**config.mk**
```make
export PLATFORM = asap7
export DESIGN_NAME = pwm_playback_ctrl
export DESIGN_NICKNAME = d
export VERILOG_FILES = /design/src/rtl/pwm_pkg.sv /design/src/rtl/sync_2ff.sv /design/src/rtl/pwm_playback_ctrl.sv
export SDC_FILE = /design/constraint.sdc
export NUM_CORES = 1
export LEC_CHECK = 0
export ABC_AREA = 1
export BUFFER_PORTS_ARGS = -buffer_cell BUFx4_ASAP7_75t_R
export CORE_ASPECT_RATIO = 0.5
export CORE_MARGIN = 1
export CORE_UTILIZATION = 59
export CORNER = WC
export DETAILED_ROUTE_END_ITERATION = 10
export GPL_ROUTABILITY_DRIVEN = 0
export PLACE_DENSITY_LB_ADDON = 0.12
export SKIP_LAST_GASP = 1
export SYNTH_ARGS = -nofsm -noshare
export SYNTH_HDL_FRONTEND = slang
export SYNTH_SLANG_ARGS = --single-unit
export TNS_END_PERCENT = 1
```
**constraint.sdc**
```tcl
# times in ps, capacitances in fF
create_clock -name pwmclk -period 679 [get_ports pwmclk]
set_input_delay 0 -clock pwmclk [delete_from_list [all_inputs] [get_ports pwmclk]]
set_output_delay 0 -clock pwmclk [all_outputs]
set_load 5 [all_outputs]
```
**src/rtl/pwm_pkg.sv**
```systemverilog
// Shared types and constants for the PWM playback path.
package pwm_pkg;

  typedef enum logic [1:0] {
    IDLE,
    PRIME,
    RUN,
    RAMP
  } pwm_state_t;

  localparam logic [7:0] PWM_MIDSCALE           = 8'h80;
  localparam int         PWM_SAMPLE_DIV_DEFAULT = 2500;

  // One ramp step toward midscale; midscale itself is a fixed point.
  function automatic logic [7:0] step_to_mid(input logic [7:0] s);
    logic [7:0] r;
    r = s;
    if (s > PWM_MIDSCALE) begin
      r = s - 8'd1;
    end else if (s < PWM_MIDSCALE) begin
      r = s + 8'd1;
    end
    return r;
  endfunction

endpackage

```
**src/rtl/sync_2ff.sv**
```systemverilog
// One-bit two-flop synchroniser with synchronous active-low reset.
module sync_2ff (
  input  logic clk,
  input  logic rst_n,
  input  logic d,
  output logic q
);

  logic meta_reg;
  logic sync_reg;

  always_ff @(posedge clk) begin
    if (!rst_n) begin
      meta_reg <= 1'b0;
      sync_reg <= 1'b0;
    end else begin
      meta_reg <= d;
      sync_reg <= meta_reg;
    end
  end

  assign q = sync_reg;

endmodule

```
**src/rtl/pwm_playback_ctrl.sv**
```systemverilog
// Tick-paced playback from the show-ahead PWM FIFO into the 8-bit DAC sample,
// with underrun handling and click-free ramps to midscale on start/stop.
module pwm_playback_ctrl
  import pwm_pkg::*;
#(
  parameter int          SAMPLE_DIV     = PWM_SAMPLE_DIV_DEFAULT,
  parameter int          DIV_WIDTH      = 12,
  parameter int          UNDERRUN_LIMIT = 4,
  // Reset value of the underrun counter; nonzero only for bring-up of the saturation path.
  parameter logic [15:0] UNDERRUN_INIT  = 16'h0000
) (
  input  logic        pwmclk,
  input  logic        RESET,
  input  logic        enable,
  input  logic        fifo_empty_n,
  input  logic [15:0] fifo_data,
  output logic        fifo_rd,
  output logic [7:0]  sample,
  output logic        sample_strobe,
  output logic [15:0] underrun_count,
  output logic        active
);

  localparam logic [DIV_WIDTH-1:0] DIV_LAST = DIV_WIDTH'(SAMPLE_DIV - 1);
  localparam logic [7:0]           LIMIT    = 8'(UNDERRUN_LIMIT);

  pwm_state_t           state_reg, state_next;
  logic [DIV_WIDTH-1:0] cnt_reg, cnt_next;
  logic [7:0]           sample_reg, sample_next;
  logic                 rd_reg, rd_next;
  logic                 strobe_reg, strobe_next;
  logic [15:0]          underrun_reg, underrun_next;
  logic [7:0]           consec_reg, consec_next;

  logic                 en_s;
  logic                 tick;
  logic [7:0]           stepped;
  logic [7:0]           consec_inc;
  logic                 unused_fifo_bits;

  sync_2ff u_enable_sync (
    .clk   (pwmclk),
    .rst_n (RESET),
    .d     (enable),
    .q     (en_s)
  );

  assign tick             = (cnt_reg == DIV_LAST);
  assign stepped          = step_to_mid(sample_reg);
  assign consec_inc       = consec_reg + 8'd1;
  assign unused_fifo_bits = ^{fifo_data[15:12], fifo_data[3:0]};

  always_ff @(posedge pwmclk) begin
    if (!RESET) begin
      state_reg    <= IDLE;
      cnt_reg      <= '0;
      sample_reg   <= PWM_MIDSCALE;
      rd_reg       <= 1'b0;
      strobe_reg   <= 1'b0;
      underrun_reg <= UNDERRUN_INIT;
      consec_reg   <= '0;
    end else begin
      state_reg    <= state_next;
      cnt_reg      <= cnt_next;
      sample_reg   <= sample_next;
      rd_reg       <= rd_next;
      strobe_reg   <= strobe_next;
      underrun_reg <= underrun_next;
      consec_reg   <= consec_next;
    end
  end

  always_comb begin
    state_next    = state_reg;
    cnt_next      = cnt_reg;
    sample_next   = sample_reg;
    rd_next       = 1'b0;
    strobe_next   = 1'b0;
    underrun_next = underrun_reg;
    consec_next   = consec_reg;

    case (state_reg)
      IDLE: begin
        cnt_next    = '0;
        sample_next = PWM_MIDSCALE;
        consec_next = '0;
        if (en_s) begin
          state_next = PRIME;
        end else if (fifo_empty_n) begin
          // Alternate-cycle flush so the FIFO's empty flag settles between pops.
          rd_next = !rd_reg;
        end
      end

      PRIME: begin
        // Holding at the last count makes the first RUN cycle a tick.
        cnt_next = DIV_LAST;
        if (!en_s) begin
          state_next = RAMP;
        end else if (fifo_empty_n) begin
          state_next = RUN;
        end
      end

      RUN: begin
        cnt_next = tick ? '0 : cnt_reg + DIV_WIDTH'(1);
        if (tick) begin
          strobe_next = 1'b1;
          if (fifo_empty_n) begin
            rd_next     = 1'b1;
            sample_next = fifo_data[11:4];
            consec_next = '0;
          end else begin
            if (underrun_reg != 16'hFFFF) begin
              underrun_next = underrun_reg + 16'd1;
            end
            consec_next = consec_inc;
            if (consec_inc >= LIMIT) begin
              state_next = RAMP;
            end
          end
        end
        if (!en_s) begin
          state_next = RAMP;
        end
      end

      RAMP: begin
        cnt_next = tick ? '0 : cnt_reg + DIV_WIDTH'(1);
        if (tick) begin
          strobe_next = 1'b1;
          sample_next = stepped;
          if (stepped == PWM_MIDSCALE) begin
            state_next = IDLE;
          end
        end
      end

      default: begin
        state_next = IDLE;
      end
    endcase
  end

  assign fifo_rd        = rd_reg;
  assign sample         = sample_reg;
  assign sample_strobe  = strobe_reg;
  assign underrun_count = underrun_reg;
  assign active         = (state_reg != IDLE);

endmodule

```
==> run metrics, run 1 <==
unique cell type count in the Yosys netlist 31; Final Skew ~4.9 ps; top cells by count, synth INVx1 (81), NAND2x1 (52), DFFHQNx1 (50); final count of negative-setup-slack endpoints 0; Worst-path clk slew around 42 ps; Worst Tran Pin Value around 210 ps; cell taking the most area after synthesis DFFHQNx1; Hold Worst Slack slightly above 3 ps; Core Footprint 79.8 um^2; pwr dens 6150 nW/um^2; synthesis-to-finish area growth 13.0%; DRT Pass-1 Iters 3; Final nets 504; Die X 14.9 um; gr busiest metal M3; later-pin clock latency in the skew report about 84 ps; cells along the critical path NOR2x2, AND2x4, NAND2x2, NOR2x2, AND2x4, NAND3x2, NOR3x2, AOI21x1, INVx3, NAND2x1, AOI21x1; Worst EP required 759 ps; via count about 3,600; DP Worst Slack 148 ps; Max-Cap Viols 0; post-CTS sizing 0; M3 Wirelength ~440 um; M4 Track Usage GR 2.39%; Slew HR about a third; Largest register FFs 16; syn nets 456; TritonCTS clock tree done; Final Hold Viols 0; DRC Markers 0; Post-synth top flop DFFHQNx1; largest net degree at the start of global routing 26; setup TNS 0 ps; Crit path max-delay family simple AND/OR/NAND/NOR gates; global routing usage on M2 between 10% and 20%; sequential cell area fraction in the yosys report between 20 and 30%; post-DP HPWL a little under 700 um; Synth area leaders DFFHQNx1 (30%), NAND2x1 (9.3%), AOI21x1 (9.0%); number of global-route vias before repair roughly 3,500; Syn Area/Cell approximately 0.11 um^2; RSZ-0062 raised after global routing no; DIE AREA 126 um^2; Antenna diodes 0; total grt overflow 0; post-route ant nets 0; crit path DAT ~600 ps; status finished, final reports clean; Setup crit end kind flop; CP Max Fanout 7; Crit path buffers/inverters 1; H-tree levels 2; Leak a little over 700 nW; total power draw between 0.3 and 0.4 mW; routed wl M4 54 um; share of layout cells above drive strength 1 between 20% and 30%; Synth Register Bits 50; Post-Syn Area around 49 um^2; clk root buf BUFx4; min Tclk post-route between 500 and 600 ps; Post-Route WL about 880 um; Clock Path Buffers 2; Setup CP Type reg -> reg; Warnings, synthesis 1; CP startpoint kind flop; first-pass GRT wire length 1.51 mm; Post-Syn Instances roughly 440; row count 23; f_max approximately 1900 MHz; die span in y about 8.4 um; Slew Limit Fails 0; Worst Hold Class in -> reg; Slowest-stage cell, CP DFFHQNx1; Global Route M3 Usage about a fifth; vias per cell ~6.7; post-synth top area share between 20 and 30%; PortBufs 38; Avg WL per Cell between 1.5 and 2 um; fin crit share 78.8%; starting density of the core about three fifths; DRT M2 WL between 300 and 400 um; total CTS buffers 5; Final Worst Setup Slack approximately 140 ps; Post-CTS Setup Bufs 0; Max stage delay on crit path about 110 ps; top-count cell post-synth INVx1; async set-reset flop share out of synthesis 0%; CTS Sinks 50; gr usage total under 10%; VDD IR-drop max 3350 uV; Ports 47; Iter 0 DRT Violations 46
metal layers:
metal  up-vias  part of all wire, %
M2        1919                   41
M1        1475                    -
M4          27                  6.1
M3         135                   50
M6           0                    0
M5           0                  3.1
M7           -                    0
repair_timing:
item | in CTS | in global routing
hold endpoints to repair | 22 | 2
hold buffers | 14 | 1
endpoints found under the setup margin | 0 | 0
through the flow:
stage,instance area (um^2),utilization (%),cells
after CTS,55.3,69.3,529
final,55.4,69.4,530
after floorplan,49.0,-,436
after global routing,55.4,69.4,530
after global placement,53.4,66.9,508
after detailed placement,53.4,66.9,508
kinds of logic (layout without fill, tap and decap cells):
kind of cell,count (synthesis),after routing,share of synthesized area (%)
XOR/XNOR,10,10,3.27
buffers and inverters,99,147,9.79
AO/OA/AOI/OAI,105,105,23.4
AND/OR/NAND/NOR,172,172,33.8
flip-flops,50,50,29.7
cells in the final DEF (no fill, tap or decap), types with 10 or more instances in the layout:
cell type | synthesis | layout
INVx1 | 81 | 80
NAND2x1 | 52 | 52
OAI21x1 | 16 | 16
DFFHQNx1 | 50 | 50
AOI21x1 | 38 | 38
XOR2x2 | 10 | 10
AND3x1 | 21 | 21
AO21x1 | 25 | 25
OA21x2 | 15 | 15
AND2x2 | 22 | 22
BUFx2 | 13 | 16
BUFx4 | 0 | 43
NOR2x1 | 47 | 47
path summary, 6_finish.rpt:
| kind | start | end | slack [ps] | cells after the start |
|---|---|---|---|---|
| worst max-delay path | underrun_count[0] | underrun_count[7] | 144 | 11 |
| worst min-delay path | fifo_data[9] | sample[5] | 3 | 5 |
| worst max register to register | underrun_count[0] | underrun_count[7] | 144 | 11 |
| worst min register to register | u_enable_sync.meta_reg | u_enable_sync.q | 71 | 1 |
report_power, final:
| part | switching (mW) | internal (mW) |
|---|---|---|
| registers | 0.0137 | 0.0854 |
| clock network | 0.0218 | 0.0201 |
| logic | 0.117 | 0.0820 |
layout make-up:
type	instances	area (um^2)
multi-input combinational	287	29.6
fill	439	24.4
timing repair buffer	54	5.04
sequential	50	14.6
clock buffer	7	0.919
inverter	86	3.86
tap	46	1.34
worst min-delay path, cell delays in order:
cell     delay (ps)
BUFx2            23
BUFx4            37
INVx1            11
OA21x2           30
AOI21x1          12
Power figures use the tool's default switching activity.
==> run 2: changes to the inputs <==
Settings changed: CORE_UTILIZATION 59 to 53.
Clock period 679 ps to 480 ps, I/O delays scaled along.
==> run 2 against run 1 <==
Final cell count grew 5.8%. Maximum frequency up 13%. Via count is 2.4% higher. Utilization is 3.9 points lower. Sequential share of layout area fell by 0.99 points. Count of clock-buffer cells in the layout down 1. Flip-flop and latch count unchanged. Critical path type unchanged. Critical endpoint is now underrun_count[5]. Highest routed layer unchanged.
==> run metrics, run 2 (synthesis gave the netlist of run 1 again) <==
Clock Path Buffers 2 (unchanged); later-pin clock latency in the skew report 85 ps (about the same); Slew Limit Fails 0 (unchanged); min Tclk post-route 475 ps (-60.1 ps); share of layout cells above drive strength 1 30.2% (+4.4 points); total grt overflow 0 (unchanged); Worst Hold Class in -> reg; starting density of the core 55.8% (-5.6 points); cells along the critical path NOR2x2, AND2x4, NAND2x2, NOR2x2, AND2x4, NAND3x2, NOR3x2, BUFx2, NAND2x1, BUFx3, AOI21x1, NOR3x1; Slew HR 36.4% (+1.3 points); die span in y 8.80 um (+4.2%); clk root buf BUFx4; most common cell after layout, fill and taps aside INVx1; DRT M2 WL 381 um (+5.2%); routed wl M4 64 um (+19%); Setup CP Type reg -> reg; via count 3,641 (+2.4%); vias per cell 6.49 (-3.3%); Avg WL per Cell 1.63 um (-2.4%); Setup crit end kind flop; RSZ-0062 raised after global routing yes; Slowest-stage cell, CP DFFHQNx1; Worst Tran Pin Value 203 ps (-4.22 ps); DRT Pass-1 Iters 2 (-1); status finished, final reports clean; setup TNS 0 ps (unchanged); Post-Route WL 913 um (+3.3%); Die X 15.6 um (+4.8%); Worst EP required 542 ps (-217 ps); most frequent cells in the layout INVx1 (80), NAND2x1 (51), DFFHQNx1 (50); Core Footprint 87.8 um^2 (+10%); H-tree levels 2 (unchanged); DRC Markers 0 (unchanged); Max stage delay on crit path 97 ps (-16 ps); Final Worst Setup Slack 5.01 ps (-139 ps); number of global-route vias before repair 3,509 (+0.26%); M3 Wirelength 443 um (+0.68%); Non-Filler Instances 561 (+5.8%); final count of negative-setup-slack endpoints 0 (unchanged); final design utilization 65.5% (-3.9 points); Leak 767 nW (+6.3%); placed cell count 536 (+5.5%); Antenna diodes 0 (unchanged); Crit path buffers/inverters 2 (+1); total CTS buffers 5 (unchanged); f_max 2110 MHz (+13%); CP startpoint kind flop; Largest register FFs 16 (unchanged); post-route ant nets 0 (unchanged); Max-Cap Viols 0 (unchanged); post-DP HPWL 720 um (+4.7%); Final Skew 6.52 ps (+1.57 ps); DP Worst Slack 5.83 ps (-142 ps); Iter 0 DRT Violations 74 (+61%); synthesis-to-finish area growth 17.4%; VDD IR-drop max 2850 uV (-15%); first-pass GRT wire length 1.54 mm (+2.0%); Worst-path clk slew 43 ps (about the same); CTS Sinks 50 (unchanged); DIE AREA 137 um^2 (+9.2%); Final nets 532 (+5.6%); Crit path max-delay family simple AND/OR/NAND/NOR gates; pwr dens 8620 nW/um^2 (+40%); Filler cells 477 (+8.7%); Ports 47 (unchanged); PortBufs 38 (unchanged); CP Max Fanout 5 (-2); gr usage total 8.49% (-0.60 points); TritonCTS clock tree done; Final Hold Viols 0 (unchanged); largest net degree at the start of global routing 26 (unchanged); crit path DAT 537 ps (-78 ps); fin crit share 99.0% (+20 points); row count 24 (+4.3%)
## run 2: what timing repair did
action	CTS	global route
setup buffers	0	1
pin swaps	0	0
hold buffers	15	1
endpoints found under the setup margin	1	13
gates resized for setup	1	1
gates cloned	0	0
endpoints found under the hold margin	22	1
## run 2: path summary, 6_finish.rpt
path	startpoint	slack [ps]	endpoint	depth (start not counted)
worst max-delay path	underrun_count[1]	5	underrun_count[5]	12
worst min-delay path	fifo_data[5]	2	sample[1]	5
worst max register to register	underrun_count[1]	5	underrun_count[5]	12
worst min register to register	u_enable_sync.meta_reg	73	u_enable_sync.q	1
## run 2: per-stage QoR
| step | instance area (um^2) | hold WS [ps] | power (mW) |
|---|---|---|---|
| floorplan | 49.0 | 9.63 | 0.388 |
| global placement | 55.4 | 47.8 | 0.443 |
| detailed placement | 55.4 | 48.2 | 0.447 |
| CTS | 57.3 | 0.0906 | 0.497 |
| global route | 57.6 | 0.844 | 0.516 |
| finish | 57.6 | 2.39 | 0.496 |
## run 2: metal layers
layer  share of wire (%)  vias up  track usage (%)
M3                    49      154             17.4
M6                     0        0                0
M7                     0        -                0
M1                     -     1531                -
M2                    42     1930             19.1
M5                   2.5        0             1.95
M4                   7.0       26             2.41
## run 2: layout make-up
class | count | area, um^2 | share of cell area, %
multi-input combinational | 287 | 29.7 | 51.6
sequential | 50 | 14.6 | 25.3
timing repair buffer | 82 | 7.25 | 12.6
inverter | 86 | 3.86 | 6.71
tap | 48 | 1.40 | 2.43
clock buffer | 6 | 0.627 | 1.09
clock inverter | 2 | 0.146 | 0.253
## run 2: power breakdown
part	total (mW)	switching (mW)	leakage, nW	internal [mW]
Combinational	0.311	0.178	625	0.133
Clock	0.0510	0.0318	12.3	0.0192
Sequential	0.134	0.0133	129	0.121
## run 2: worst register-to-register path: cells and delay by family, from the launching register on
family | cells | stage delay, ps
compound gates | 1 | 20
buf+inv | 2 | 86
flops | 1 | 97
simple gates | 9 | 250
==> run 3: changes to the inputs <==
Settings changed: CORE_UTILIZATION 53 to 45.
==> run 3 against run 2 <==
Utilization is 12 points lower. Clock skew down 0.90 ps. Maximum frequency grew 1.8%. Critical path type unchanged. Die area up 15%. Worst setup slack better by 8.4 ps. Global-route usage is 1.2 points lower. Combinational power down 1%. Non-clock buffer count unchanged. Sequential share of layout area hardly changed. Total power fell by 1.5%. Flip-flop and latch count did not move. Hold slack gained 0.50 ps.
==> run metrics, run 3 (synthesis gave the netlist of run 1 again) <==
Worst Hold Class in -> reg; number of global-route vias before repair 3,394 (-3.3%); Clock Path Buffers 2 (unchanged); Setup crit end kind flop; final count of negative-setup-slack endpoints 0 (unchanged); Slew HR 33.7% (-2.8 points); via count 3,527 (-3.1%); Ports 47 (unchanged); clk root buf BUFx4; Crit. Startpoint sample[3]; switch share 44.7% (-0.21 points); Slew Limit Fails 0 (unchanged); later-pin clock latency in the skew report 84 ps (about the same); Final Skew 5.61 ps (-0.905 ps); internal power 0.270 mW (-1.1%); Iter 0 DRT Violations 28 (-62%); CTS Sinks 50 (unchanged); Die X 16.8 um (+7.4%); cell mode on critical path NOR2x1; Sw Pwr 0.219 mW (-1.9%); post-DP HPWL 703 um (-2.4%); DIE AREA 157 um^2 (+15%); placed cell count 544 (+1.5%); Worst Tran Pin Value 212 ps (+8.82 ps); Crit path buffers/inverters 1 (-1); die span in y 9.38 um (+6.6%); total power draw 0.489 mW (-1.5%); post-route ant nets 0 (unchanged); Crit path max-delay family simple AND/OR/NAND/NOR gates; total CTS buffers 5 (unchanged); row count 27 (+13%); vias per cell 6.23 (-4.0%); starting density of the core 45.8% (-10 points); Final nets 532 (unchanged); Antenna diodes 0 (unchanged); RR Startpoint sample[3]; Worst EP required 540 ps (-2 ps); crit path DAT 526 ps (-11 ps); cells along the critical path INVx1, NAND3x1, NOR2x1, AND3x1, NOR2x1, NOR2x1, NAND2x1, AOI21x1, NAND3x1, AOI21x1; most frequent cells in the layout INVx1 (80), NAND2x1 (52), DFFHQNx1 (50); Non-Filler Instances 566 (+0.89%); share of layout cells above drive strength 1 29.9% (-0.33 points); Core Footprint 107 um^2 (+22%); Post-Route WL 904 um (-0.99%); Hold Path Origin RESET; gr usage total 7.34% (-1.2 points); TritonCTS clock tree done; Clock power frac 9.8% (-0.5 points); sequential power share 27.5% (+0.5 points); RSZ-0062 raised after global routing yes; Leak 765 nW (-0.23%); Slowest-stage cell, CP DFFHQNx1; status finished, final reports clean; PortBufs 38 (unchanged); setup TNS 0 ps (unchanged); Max stage delay on crit path 105 ps (+8 ps); Final Worst Setup Slack 13.4 ps (+8.37 ps); CP startpoint kind flop; Comb pwr share 62.7% (about the same); min Tclk post-route 467 ps (-8.37 ps); synthesis-to-finish area growth 17.3%; VDD IR-drop max 4710 uV (+65%); first-pass GRT wire length 1.51 mm (-1.7%); Filler cells 646 (+35%); H-tree levels 2 (unchanged); final design utilization 53.7% (-12 points); CP Max Fanout 5 (unchanged); fin crit share 97.2% (-1.7 points); f_max 2140 MHz (+1.8%); Worst-path clk slew 41 ps (-2 ps); Final Hold Viols 0 (unchanged); Max-Cap Viols 0 (unchanged); DP Worst Slack 9.36 ps (+3.53 ps); DRT Pass-1 Iters 4 (+2); total grt overflow 0 (unchanged); Avg WL per Cell 1.60 um (-1.9%); DRC Markers 0 (unchanged); largest net degree at the start of global routing 26 (unchanged); Largest register FFs 16 (unchanged); most common cell after layout, fill and taps aside INVx1; Setup CP Type reg -> reg; pwr dens 8510 nW/um^2 (-1.4%)
## run 3: cell count changes in the layout (fill, tap and decap cells not counted), sizes merged
cell / delta
BUF: +1
INV: -2
## run 3: cell type report
class	count	area, um^2	area share [%]
multi-input combinational	287	29.6	51.6
timing repair buffer	82	7.17	12.5
sequential	50	14.6	25.4
tap	54	1.57	2.74
inverter	86	3.86	6.72
clock buffer	7	0.656	1.14
## run 3: worst reg2reg max path, stage by stage, from the launching register on
cell and delay, ps:
DFFHQNx1 105, INVx1 43, NAND3x1 33, NOR2x1 52, AND3x1 65, NOR2x1 33, NOR2x1 22, NAND2x1 17
AOI21x1 32, NAND3x1 22, AOI21x1 19
## run 3: stage by stage
step	hold WS [ps]	instance area (um^2)
6_report	2.89	57.5
5_1_grt	0.224	57.5
4_1_cts	0.962	57.3
3_5_place_dp	48.5	55.7
3_3_place_gp	48.2	55.7
2_1_floorplan	9.63	49.0
## run 3: layer usage
layer  routed length [um]  track usage (%)  share of wire [%]
M4                     50             2.27                5.5
M6                      0                0                  0
M5                     26             1.88                2.9
M3                    413             14.2                 46
M7                      0                0                  0
M2                    413             17.2                 46
## run 3: worst paths after layout
| kind | endpoint | slack (ps) | depth (start not counted) |
|---|---|---|---|
| setup / recovery | state_reg[1] | 13 | 10 |
| hold / removal | underrun_count[6] | 3 | 4 |
| setup reg to reg | state_reg[1] | 13 | 10 |
| hold reg to reg | u_enable_sync.q | 70 | 1 |
## run 3: repair_timing
action | CTS | global route
hold buffers | 13 | 0
gates resized for setup | 0 | 0
hold endpoints to repair | 22 | 0
setup buffers | 0 | 2
endpoints found under the setup margin | 0 | 6
## run 3: power groups by stage
stage	Sequential, mW	Clock [mW]	Combinational, mW
after floorplan	0.138	0	0.250
after global placement	0.139	0	0.306
after detailed placement	0.139	0	0.306
after CTS	0.135	0.0491	0.309
after global routing	0.136	0.0516	0.324
final	0.134	0.0480	0.307
